[config.mk]
export PLATFORM = ihp-sg13g2
export DESIGN_NAME = bcd_field_counter
export DESIGN_NICKNAME = d
export VERILOG_FILES = /design/src/rtl/stopwatch_pkg.sv /design/src/rtl/bcd_digit_step.sv /design/src/rtl/bcd_field_counter.sv
export SDC_FILE = /design/constraint.sdc
export NUM_CORES = 1
export LEC_CHECK = 0
export ABC_AREA = 1
export BUFFER_PORTS_ARGS = -buffer_cell sg13g2_buf_2
export CAP_MARGIN = 30
export CORE_MARGIN = 20
export CORE_UTILIZATION = 39
export CTS_BUF_LIST = sg13g2_buf_4 sg13g2_buf_8
export CTS_CLUSTER_SIZE = 7
export DETAILED_ROUTE_END_ITERATION = 10
export SLEW_MARGIN = 10
export SYNTH_ARGS = -nofsm -noshare
export SYNTH_HDL_FRONTEND = slang
export SYNTH_HIERARCHICAL = 1
export SYNTH_SLANG_ARGS = --single-unit
[constraint.sdc]
create_clock -name clk -period 1.6 [get_ports clk]
set_input_delay 0.24 -clock clk [delete_from_list [all_inputs] [get_ports clk]]
set_output_delay 0.24 -clock clk [all_outputs]
set_load 0.01 [all_outputs]
[src/rtl/stopwatch_pkg.sv]
// stopwatch_pkg: shared BCD types and conversion helpers for the time field counters
package stopwatch_pkg;
   localparam int BCD_W = 4;
   typedef logic [3:0] bcd_digit_t;
   function automatic int bcd_to_bin(input logic [15:0] bcd, input int digits);
      int v;
      v = 0;
      for (int i = 3; i >= 0; i--)
         if (i < digits) v = v * 10 + int'(bcd[i*BCD_W +: BCD_W]);
      return v;
   endfunction
   function automatic logic bcd_valid(input logic [15:0] bcd, input int digits);
      logic ok;
      ok = 1'b1;
      for (int i = 0; i < 4; i++)
         if (i < digits && bcd[i*BCD_W +: BCD_W] > 4'd9) ok = 1'b0;
      return ok;
   endfunction
   function automatic logic [15:0] bin_to_bcd(input int val);
      logic [15:0] r;
      int v;
      v = val;
      for (int i = 0; i < 4; i++) begin
         r[i*BCD_W +: BCD_W] = 4'(v % 10);
         v = v / 10;
      end
      return r;
   endfunction
endpackage

[src/rtl/bcd_digit_step.sv]
// bcd_digit_step: one BCD digit of the ripple increment/decrement chain
module bcd_digit_step
   import stopwatch_pkg::*;
(
   input  bcd_digit_t digit_i,
   input  logic       up_i,
   input  logic       carry_i,
   output bcd_digit_t digit_o,
   output logic       carry_o
);
   logic edge_digit;
   always_comb begin
      edge_digit = up_i ? (digit_i == 4'd9) : (digit_i == 4'd0);
      carry_o = carry_i & edge_digit;
      digit_o = !carry_i ? digit_i :
                up_i     ? (edge_digit ? 4'd0 : digit_i + 4'd1) :
                           (edge_digit ? 4'd9 : digit_i - 4'd1);
   end
endmodule

[src/rtl/bcd_field_counter.sv]
// bcd_field_counter: cascadable packed-BCD time field counter with up/down, clear, load and hold
module bcd_field_counter
   import stopwatch_pkg::*;
#(
   parameter int DIGITS  = 2,
   parameter int MAX_VAL = 59
)(
   input  logic                  clk,
   input  logic                  rst_n,
   input  logic                  tick_i,
   input  logic                  up_i,
   input  logic                  hold_i,
   input  logic                  clear_i,
   input  logic                  load_i,
   input  logic [BCD_W*DIGITS-1:0] load_bcd_i,
   output logic [BCD_W*DIGITS-1:0] count_bcd_o,
   output logic                  carry_o,
   output logic                  at_max_o,
   output logic                  load_err_o
);
   localparam int W = BCD_W * DIGITS;
   localparam logic [15:0] MAX16 = bin_to_bcd(MAX_VAL);
   localparam logic [W-1:0] MAX_BCD = MAX16[W-1:0];
   if (DIGITS < 1 || DIGITS > 4 || MAX_VAL < 1 || MAX_VAL >= 10**DIGITS) begin : g_bad_param
      $error("bcd_field_counter: MAX_VAL out of range for DIGITS");
   end
   logic [W-1:0] count_q, count_d, step_bcd;
   logic [DIGITS:0] c;
   logic carry_q, carry_d, at_max_q, at_max_d, err_q, err_d;
   logic tick, wrap, load_ok;
   assign c[0] = 1'b1;
   for (genvar i = 0; i < DIGITS; i++) begin : g_step
      bcd_digit_step u_step (
         .digit_i (count_q[i*BCD_W +: BCD_W]),
         .up_i    (up_i),
         .carry_i (c[i]),
         .digit_o (step_bcd[i*BCD_W +: BCD_W]),
         .carry_o (c[i+1])
      );
   end
   // borrow out of the top digit means every digit was 0
   always_comb begin
      tick     = tick_i & ~hold_i;
      wrap     = up_i ? (count_q == MAX_BCD) : c[DIGITS];
      load_ok  = bcd_valid(16'(load_bcd_i), DIGITS) && bcd_to_bin(16'(load_bcd_i), DIGITS) <= MAX_VAL;
      count_d  = clear_i ? '0 :
                 load_i  ? (load_ok ? load_bcd_i : count_q) :
                 tick    ? (wrap ? (up_i ? '0 : MAX_BCD) : step_bcd) :
                           count_q;
      carry_d  = ~clear_i & ~load_i & tick & wrap;
      err_d    = ~clear_i & load_i & ~load_ok;
      at_max_d = count_d == MAX_BCD;
   end
   always_ff @(posedge clk or negedge rst_n) begin
      if (!rst_n) begin
         count_q  <= '0;
         carry_q  <= 1'b0;
         at_max_q <= 1'b0;
         err_q    <= 1'b0;
      end else begin
         count_q  <= count_d;
         carry_q  <= carry_d;
         at_max_q <= at_max_d;
         err_q    <= err_d;
      end
   end
   assign count_bcd_o = count_q;
   assign carry_o     = carry_q;
   assign at_max_o    = at_max_q;
   assign load_err_o  = err_q;
endmodule

==> results of run 1 <==
## metal layers
| metal | GRT usage [%] | vias to the layer above | share of wire, % |
|---|---|---|---|
| Metal5 | 0 | - | 0 |
| Metal4 | 0 | 0 | 0.46 |
| Metal3 | 8.55 | 12 | 47 |
| Metal2 | 12.4 | 543 | 53 |
| Metal1 | - | 729 | - |
## stage by stage
step	setup WS [ns]	total power (uW)	hold slack (ns)	cells	utilization, %
after floorplan	0.100	516	0.337	208	-
after global placement	0.0638	583	0.449	244	49.6
after detailed placement	0.0354	581	0.452	244	49.6
after CTS	0.0773	707	0.280	248	50.6
after global routing	0.00374	740	0.285	248	50.8
final	0.166	705	0.283	248	50.8
## cell usage after synthesis
cell and count:
a21oi_1 8, buf_4 1, dfrbpq_1 11, inv_1 21, inv_2 5, nand2_1 52
nand2_2 7, nand2b_1 4, nand3_1 19, nand4_1 1, nor2_1 25, nor2_2 11
nor2b_1 10, nor2b_2 4, nor3_1 6, nor3_2 1, o21ai_1 12, tiehi 1
xnor2_1 2, xor2_1 2
## state kept, by name, summed over array words and instances (netlist names)
register / flops
count_bcd_o: 8
at_max_o: 1
carry_o: 1
load_err_o: 1
## cells in the final DEF, fill, tap and decap left out, drive strengths merged
cell    Yosys  final
nand2      59     59
buf         1     40
nor2       36     36
inv        26     27
nand3      19     19
nor2b      14     14
o21ai      12     12
dfrbpq     11     11
a21oi       8      8
nor3        7      7
tiehi       1      6
nand2b      4      4
xnor2       2      2
xor2        2      2
nand4       1      1
## worst paths after layout
path	from	slack, ns	end
max in group asynchronous	rst_n	1.06	count_bcd_o[3]$_DFF_PN0_
min in group clk	hold_i	0.32	carry_o$_DFF_PN0_
max	count_bcd_o[1]$_DFF_PN0_	0.17	at_max_o$_DFF_PN0_
max reg2reg	count_bcd_o[1]$_DFF_PN0_	0.17	at_max_o$_DFF_PN0_
min	rst_n	0.28	count_bcd_o[1]$_DFF_PN0_
min reg2reg	count_bcd_o[7]$_DFF_PN0_	0.47	count_bcd_o[7]$_DFF_PN0_
## what timing repair did
item | in CTS | in global routing
setup endpoints to repair | 0 | 1
gates resized for setup | 0 | 4
hold endpoints to repair | 0 | 0
## cell type report
type                            count  area share [%]
Clock buffer                        3            1.72
Tie cell                            6            1.72
Multi-Input combinational cell    164            56.5
Timing Repair Buffer               37            12.7
Clock inverter                      1           0.214
Sequential cell                    11            21.2
Inverter                           26            5.93
## cell families after synthesis
family	after synthesis	synth area share [%]
AOI/OAI and AO/OA	20	8.49
xor gates and xnor gates	4	2.72
buffers and inverters	27	7.72
DFF	11	25.2
other	1	0.340
and+or+nand+nor	140	55.5
## where the power goes
group	internal [uW]	switching [uW]
logic	72.3	104
clock network	70.7	55.3
registers	390	13.5
total	533	173
==> reports/metrics.yaml, run 1 <==
layout:
  drive_gt1_share_pct: 25.4
  regArea_um2: 539
  fillers: 338
  area_delta_synth_final_pct: 18.8
  antennaDiodeCount: 0
  nets: 264
  multi_input_area_mm2: 0.00143
  design_area_mm2: 0.00254
setup_path:
  cp_top_family: "simple AND/OR/NAND/NOR gates"
  crit_path_max_fanout: 4
  worstPathArrival_ns: 1.49
  critPathSlowestCell: "dfrbpq_1"
  cp-start-kind: "flop"
  path_cells: "nor2_2 -> nand3_1 -> nor2b_1 -> nor2_2 -> inv_1 -> nor2_1 -> nand2_2 -> nand2_2 -> nand2_2 -> nand2_1 -> nor2b_2 -> nand2_1 -> nor2_1 -> nand2_2 -> nor2_2"
  crit_path_end_kind: "flop"
  cp.required_ns: 1.65
  cp.depth: 15
  reg2regPathDepth: 15
  cpMostUsedCell: "nand2_2"
  max_stage_delay_ns: 0.21
  cp_num_buf_inv: 1
  worstSetupPathType: "flop to flop"
die:
  row_count: 18
  die_h_um: 114
  core-area_mm2: 0.00500
  die_w_um: 114
  start_util_pct: 42.8
  n_tap_cell: 0
  dieArea_mm2: 0.0130
  ios: 26
sta:
  fmax_ghz: 0.697
  slew_viol_final: 0
  drv_fanout: 0
  rsz0062_at_grt: "no"
  fin_crit_sh_pct: 89.6
  hold_viol: 0
  relSlewSlack_pct: 90.0
  fin_skew_ns: 0.00393
  setup_viol: 0
  worst_slew_pin_slew_ns: 0.252
  setup_tns_ns: 0
  finalWorstPathRequiredPeriod_ns: 1.43
flow_run:
  max_cap_violations: 0
hold_path:
  hold_path.class: "primary input to async pin"
place:
  dp_hpwl_um: 3770
  postPlaceCellArea_mm2: 0.00248
  port_buffers: 25
  gp_congestion: 0.501
grt:
  grt_usage_pct: 5.12
  grt_pass1_vias: 1381
  grt-ovfl-total: 0
  antenna_found_initial: 0
  grt_max_degree: 9
  grt_pass1_wl_um: 7600
yosys:
  yosysTopAreaCellShare_pct: 25.2
  netlist_instances: 203
  synth.area.top_cells: "dfrbpq_1, nand2_1, nor2_1"
  ys_seq_area_share_pct: 25.2
  ys_ff_latch: 11
  yosysTopAreaCell: "dfrbpq_1"
  synthDistinctLibCells: 20
  syn_area_per_cell_um2: 10.5
  synth_area_mm2: 0.00214
  yosysWarnings: 5
detailed_routing:
  drcViolationCount: 0
  drtIter0Drc: 62
  metal4RoutedLength_um: 21
  first_pass_iters: 4
  wl_per_cell_um: 18.4
  routed_via_density: 5.18
  vias: 1284
  wl_um: 4550
  wl_metal2_um: 2400
  final_antenna_net_count: 0
  dr_wl_metal3_um: 2130
clock_tree:
  clock_path_buffers: 2
  numCtsBuffers: 3
  clockRootBuffer: "buf_4"
  clk_pin_slew_worst_paths_ns: 0.04
  htreeDepth: 1
  clock_latency_ns: 0.17
  cts_tree: "built"
  ctsHoldBuffers: 0
  cts_setup_buffers: 0
  cts.sinks: 11
pwr:
  powerDensity_mw_per_mm2: 278
  peakVddDrop_mv: 2.33
  p_leak_uw: 0.159
run_status:
  status: "finished, final reports clean"
Power figures use the tool's default switching activity.
==> inputs of run 2 (changes only) <==
--- a/config.mk
+++ b/config.mk
@@ -13,6 +13,8 @@
 export CTS_BUF_LIST = sg13g2_buf_4 sg13g2_buf_8
 export CTS_CLUSTER_SIZE = 7
 export DETAILED_ROUTE_END_ITERATION = 10
+export RECOVER_POWER = 50
+export SETUP_SLACK_MARGIN = 0.05
 export SLEW_MARGIN = 10
 export SYNTH_ARGS = -nofsm -noshare
 export SYNTH_HDL_FRONTEND = slang
==> run 2 against run 1 <==
- hold slack improved by 0.031 ns
- non-clock buffer count increased by 8
- global-route usage unchanged
- first-iteration DRC count decreased by 15%
- die area is the same
- highest routed layer unchanged
==> reports/metrics.yaml, run 2 (synthesis gave the netlist of run 1 again) <==
run_status:
  status: "finished, final reports clean"
layout:
  layout_common_cells: "nand2_1, buf_2, nor2_1"
  largest_register_ffs: 8  # unchanged
  post-route-util_pct: 51.8  # +1.0 points
  antennaDiodeCount: 0  # unchanged
  fillers: 345  # +2.1%
  final-instance-count-excl-fill: 256  # +3.2%
  area_delta_synth_final_pct: 21.1
  nets: 272  # +3.0%
  drive_gt1_share_pct: 23.4  # -2.0 points
  final_common_cell: "nand2_1"
setup_path:
  worstPathArrival_ns: 1.48  # about the same
  rr_endpoint: "at_max_o$_DFF_PN0_"
  setup.reg_to_reg.worst_slack_ns: 0.18  # about the same
  worstSetupPathType: "flop to flop"
  crit_path_max_fanout: 3  # -1
  reg2regPathDepth: 17  # +2
  cp-start-kind: "flop"
  cp.required_ns: 1.65  # about the same
  crit_path_end_kind: "flop"
  rr_startpoint: "count_bcd_o[1]$_DFF_PN0_"
grt:
  antenna_found_initial: 0  # unchanged
  grt_pass1_vias: 1381  # unchanged
  grt_usage_pct: 5.12  # unchanged
  grt_max_degree: 9  # unchanged
  grt_pass1_wl_um: 7600  # unchanged
  grt-ovfl-total: 0  # unchanged
sta:
  worst_slew_pin_slew_ns: 0.469  # +0.218 ns
  fin_crit_sh_pct: 88.9  # -0.78 points
  whs_ns: 0.313  # +0.0305 ns
  hold_viol: 0  # unchanged
  relSlewSlack_pct: 81.3  # -8.7 points
  fmax_ghz: 0.703  # +0.88%
  finalWorstPathRequiredPeriod_ns: 1.42  # -0.0125 ns
  fin_skew_ns: 0.00391  # -0.0000141 ns
  setup_tns_ns: 0  # unchanged
  slew_viol_final: 0  # unchanged
  drv_fanout: 0  # unchanged
  setup_viol: 0  # unchanged
  rsz0062_at_grt: "no"
detailed_routing:
  vias: 1307  # +1.8%
  dr_wl_metal3_um: 2160  # +1.5%
  metal4RoutedLength_um: 51  # +140%
  wl_per_cell_um: 18.2  # -0.93%
  final_antenna_net_count: 0  # unchanged
  first_pass_iters: 4  # unchanged
  drtIter0Drc: 53  # -15%
  routed_via_density: 5.11  # -1.4%
  top_layer_used: "Metal4"
  wl_metal2_um: 2440  # +1.7%
  drcViolationCount: 0  # unchanged
  wl_um: 4650  # +2.3%
die:
  core-area_mm2: 0.00500  # unchanged
  ios: 26  # unchanged
  n_tap_cell: 0  # unchanged
  dieArea_mm2: 0.0130  # unchanged
  start_util_pct: 42.8  # unchanged
  die_h_um: 114  # unchanged
  row_count: 18  # unchanged
  die_w_um: 114  # unchanged
clock_tree:
  htreeDepth: 1  # unchanged
  clock_path_buffers: 2  # unchanged
  clk_pin_slew_worst_paths_ns: 0.04  # about the same
  cts_tree: "built"
  clock_latency_ns: 0.17  # about the same
  numCtsBuffers: 3  # unchanged
  cts.sinks: 11  # unchanged
  clockRootBuffer: "buf_4"
hold_path:
  hold_path.class: "primary input to flop"
  min_to: "carry_o$_DFF_PN0_"
  hp-start: "hold_i"
  min_path_cells: 4
pwr:
  p_leak_uw: 0.154  # -3.1%
  powerDensity_mw_per_mm2: 275  # -1.2%
  peakVddDrop_mv: 2.29  # -1.5%
  total_power_uw: 711  # +0.76%
place:
  port_buffers: 25  # unchanged
  place_inst: 244  # unchanged
  gp_congestion: 0.501  # unchanged
  dp_hpwl_um: 3770  # unchanged
flow_run:
  max_cap_violations: 0  # unchanged
[run 2: cell count changes in the layout (fill, tap and decap cells not counted), sizes merged]
cell,delta
buf,+8
[run 2: power by group]
| part | switching (uW) | internal, uW |
|---|---|---|
| sequential | 13.3 | 390 |
| combinational | 107 | 75.1 |
| clock | 55.3 | 70.7 |
[run 2: repair_timing]
action                                  CTS  global route
gates resized for setup                   0             7
hold endpoints to repair                  0             0
hold buffers                              0             0
endpoints found under the setup margin    0             1
setup buffers                             0             8
[run 2: per-stage QoR]
stage	worst slack, ns	area [um^2]
after floorplan	0.100	2170
after global placement	0.0638	2480
after detailed placement	0.0354	2480
after CTS	0.0773	2530
after global routing	0.0467	2590
final	0.178	2590
[run 2: cell type report]
cell class | count | area, um^2 | share of cell area [%]
repair buffers | 45 | 374 | 14.4
clock inverters | 1 | 5.44 | 0.210
multi-input cells | 164 | 1430 | 55.4
flip-flops and latches | 11 | 539 | 20.8
inverters | 26 | 151 | 5.82
tie cells | 6 | 43.5 | 1.68
clock buffers | 3 | 43.5 | 1.68
[run 2: worst max-delay path by stage]
stage	start	endpoint	slack, ns
5_1_grt	count_bcd_o[1]$_DFF_PN0_	at_max_o$_DFF_PN0_	0.05
4_1_cts	count_bcd_o[0]$_DFF_PN0_	at_max_o$_DFF_PN0_	0.08
3_3_place_gp	up_i	at_max_o$_DFF_PN0_	0.06
2_1_floorplan	count_bcd_o[0]$_DFF_PN0_	at_max_o$_DFF_PN0_	0.10
6_report	count_bcd_o[1]$_DFF_PN0_	at_max_o$_DFF_PN0_	0.18
3_5_place_dp	up_i	at_max_o$_DFF_PN0_	0.04
[run 2: critical path, cell delays in order (launching register included)]
cell	delay [ns]
dfrbpq_1	0.22
nand2b_1	0.10
nor2_2	0.04
buf_1	0.06
buf_1	0.06
buf_1	0.06
buf_1	0.07
buf_1	0.07
nor2_1	0.07
nand2_1	0.06
a21oi_1	0.08
a21oi_1	0.07
nand2b_1	0.08
nand2_1	0.05
nand2_1	0.05
nor2_1	0.07
nand2_2	0.06
nor2_2	0.04
[run 2: metal layers]
layer   vias up  global-route usage, %
Metal1      745                      -
Metal2      548                   12.4
Metal3       14                   8.55
Metal4        0                      0
Metal5        -                      0
==> inputs of run 3 (changes only) <==
--- a/config.mk
+++ b/config.mk
@@ -6,14 +6,15 @@
 export NUM_CORES = 1
 export LEC_CHECK = 0
 export ABC_AREA = 1
-export BUFFER_PORTS_ARGS = -buffer_cell sg13g2_buf_2
 export CAP_MARGIN = 30
 export CORE_MARGIN = 20
 export CORE_UTILIZATION = 39
 export CTS_BUF_LIST = sg13g2_buf_4 sg13g2_buf_8
 export CTS_CLUSTER_SIZE = 7
 export DETAILED_ROUTE_END_ITERATION = 10
+export DONT_BUFFER_PORTS = 1
 export RECOVER_POWER = 50
+export REMOVE_ABC_BUFFERS = 1
 export SETUP_SLACK_MARGIN = 0.05
 export SLEW_MARGIN = 10
 export SYNTH_ARGS = -nofsm -noshare
==> run 3 against run 2 <==
- global-route usage is essentially flat
- flip-flop and latch count is the same
- non-clock buffer count shrank 28
- setup slack lost 0.044 ns
- first-iteration DRC count grew 15%
- clock-buffer cell count is the same
- utilization shrank 4.4 points
- die area is the same
- maximum frequency shrank 3.0%
- cell area shrank 8.4%
==> reports/metrics.yaml, run 3 (synthesis gave the netlist of run 1 again) <==
run_status:
  status: "finished, final reports clean"
die:
  die_h_um: 114  # unchanged
  core-area_mm2: 0.00500  # unchanged
  ios: 26  # unchanged
  n_tap_cell: 0  # unchanged
  start_util_pct: 42.8  # unchanged
  dieArea_mm2: 0.0130  # unchanged
  row_count: 18  # unchanged
  die_w_um: 114  # unchanged
clock_tree:
  clock_path_buffers: 2  # unchanged
  cts.sinks: 11  # unchanged
  cts_tree: "built"
  ctsHoldBuffers: 0  # unchanged
  numCtsBuffers: 3  # unchanged
  clk_pin_slew_worst_paths_ns: 0.04  # about the same
  clockRootBuffer: "buf_4"
  htreeDepth: 1  # unchanged
  clock_latency_ns: 0.17  # about the same
sta:
  rsz0062_at_grt: "no"
  relSlewSlack_pct: 81.5  # +0.20 points
  slew_viol_final: 0  # unchanged
  drv_fanout: 0  # unchanged
  fmax_ghz: 0.682  # -3.0%
  finalWorstPathRequiredPeriod_ns: 1.47  # +0.0440 ns
  hold_viol: 0  # unchanged
  fin_crit_sh_pct: 91.6  # +2.8 points
  setup_tns_ns: 0  # unchanged
  worst_slew_pin_slew_ns: 0.464  # -0.00512 ns
  fin_skew_ns: 0.00111  # -0.00280 ns
  setup_viol: 0  # unchanged
place:
  dp_hpwl_um: 3700  # -1.9%
  port_buffers: 0  # -100%
  place_inst: 220  # -9.8%
  gp_congestion: 0.512  # +2.0%
setup_path:
  cp.required_ns: 1.66  # about the same
  worstSetupPathType: "flop to flop"
  cp-start-kind: "flop"
  crit_path_max_fanout: 3  # unchanged
  worstPathArrival_ns: 1.52  # +0.04 ns
  rr_startpoint: "count_bcd_o[0]$_DFF_PN0_"
  crit_start: "count_bcd_o[0]$_DFF_PN0_"
  crit_path_end_kind: "flop"
pwr:
  p_comb_share_pct: 22.5  # -3.1 points
  power_frac_seq_pct: 58.4  # +1.7 points
  clock_power_share_pct: 19.1  # +1.4 points
  p_leak_uw: 0.168  # +9.2%
  switching_share_pct: 24.4  # -0.26 points
  peakVddDrop_mv: 3.43  # +49%
  p_switching_uw: 169  # -3.7%
  p_int_uw: 523  # -2.4%
  powerDensity_mw_per_mm2: 292  # +6.2%
detailed_routing:
  first_pass_iters: 4  # unchanged
  final_antenna_net_count: 0  # unchanged
  vias: 1263  # -3.4%
  drtIter0Drc: 61  # +15%
  wl_per_cell_um: 20.1  # +11%
  wl_um: 4580  # -1.5%
  routed_via_density: 5.54  # +8.5%
  drcViolationCount: 0  # unchanged
layout:
  drive_gt1_share_pct: 19.3  # -4.1 points
  fillers: 332  # -3.8%
  final-instance-count-excl-fill: 228  # -11%
  layout_common_cells: "nand2_1, nor2_1, inv_1"
  antennaDiodeCount: 0  # unchanged
  area_delta_synth_final_pct: 11.0
  final_common_cell: "nand2_1"
  largest_register_ffs: 8  # unchanged
  nets: 244  # -10%
hold_path:
  hold_path.class: "primary input to async pin"
flow_run:
  max_cap_violations: 0  # unchanged
grt:
  grt_pass1_vias: 1328  # -3.8%
  grt_pass1_wl_um: 7690  # +1.1%
  antenna_found_initial: 0  # unchanged
  grt_usage_pct: 5.17  # +0.049 points
  grt-ovfl-total: 0  # unchanged
  grt_max_degree: 14  # +5
-- run 3: final cells by class --
| type | instances | area (um^2) | area share (%) |
|---|---|---|---|
| clock buffer | 3 | 43.5 | 1.84 |
| clock inverter | 1 | 5.44 | 0.230 |
| inverter | 26 | 154 | 6.50 |
| multi-input combinational | 164 | 1440 | 60.9 |
| sequential | 11 | 543 | 22.9 |
| tie | 6 | 43.5 | 1.84 |
| timing repair buffer | 17 | 138 | 5.81 |
-- run 3: critical path: stages (launching register included) --
cell and delay (ns):
dfrbpq_1 0.21, nor2_2 0.08, nand3_1 0.11, nor2b_2 0.12, nor2_2 0.08, buf_2 0.10
nand2_2 0.06, nor2b_1 0.07, a21oi_1 0.07, inv_1 0.04, a21oi_1 0.05, nand2_1 0.04
nor2b_2 0.12, nand2_2 0.06, nor2_2 0.06, nand2_2 0.05, nor2_2 0.04
-- run 3: routing by layer --
| layer | up-vias | GRT usage [%] | wire (um) |
|---|---|---|---|
| Metal1 | 687 | - | - |
| Metal2 | 551 | 12.7 | 2340 |
| Metal3 | 25 | 8.49 | 2100 |
| Metal4 | 0 | 0 | 143 |
| Metal5 | - | 0 | 0 |
-- run 3: path summary, 6_finish.rpt --
| path | to | slack (ns) | cells after the start |
|---|---|---|---|
| setup / recovery | at_max_o$_DFF_PN0_ | 0.13 | 16 |
| hold / removal | count_bcd_o[0]$_DFF_PN0_ | 0.16 | 0 |
| setup reg to reg | at_max_o$_DFF_PN0_ | 0.13 | 16 |
| hold reg to reg | count_bcd_o[5]$_DFF_PN0_ | 0.53 | 4 |
| max in group asynchronous | load_err_o$_DFF_PN0_ | 1.41 | 0 |
| min in group clk | count_bcd_o[4]$_DFF_PN0_ | 0.27 | 3 |
-- run 3: timing repair --
item,4_1_cts,5_1_grt
setup endpoints to repair,1,1
gates resized for setup,1,13
setup buffers,0,4
pin swaps,0,6
-- run 3: stage by stage --
stage	worst slack [ns]	utilization, %	area, um^2	hold slack, ns	total power (uW)
floorplan	0.0958	-	2160	0.337	516
global placement	0.0880	45.1	2250	0.344	556
detailed placement	0.0133	45.1	2250	0.344	555
CTS	0.103	46.2	2310	0.166	685
global route	0.0253	47.5	2370	0.161	726
finish	0.134	47.5	2370	0.164	692
-- run 3: power by group through the flow --
stage | Clock (uW) | Sequential, uW | Combinational [uW]
6_report | 132 | 404 | 156
5_1_grt | 142 | 406 | 178
4_1_cts | 133 | 404 | 148
3_5_place_dp | 0 | 408 | 147
3_3_place_gp | 0 | 408 | 148
2_1_floorplan | 0 | 412 | 104
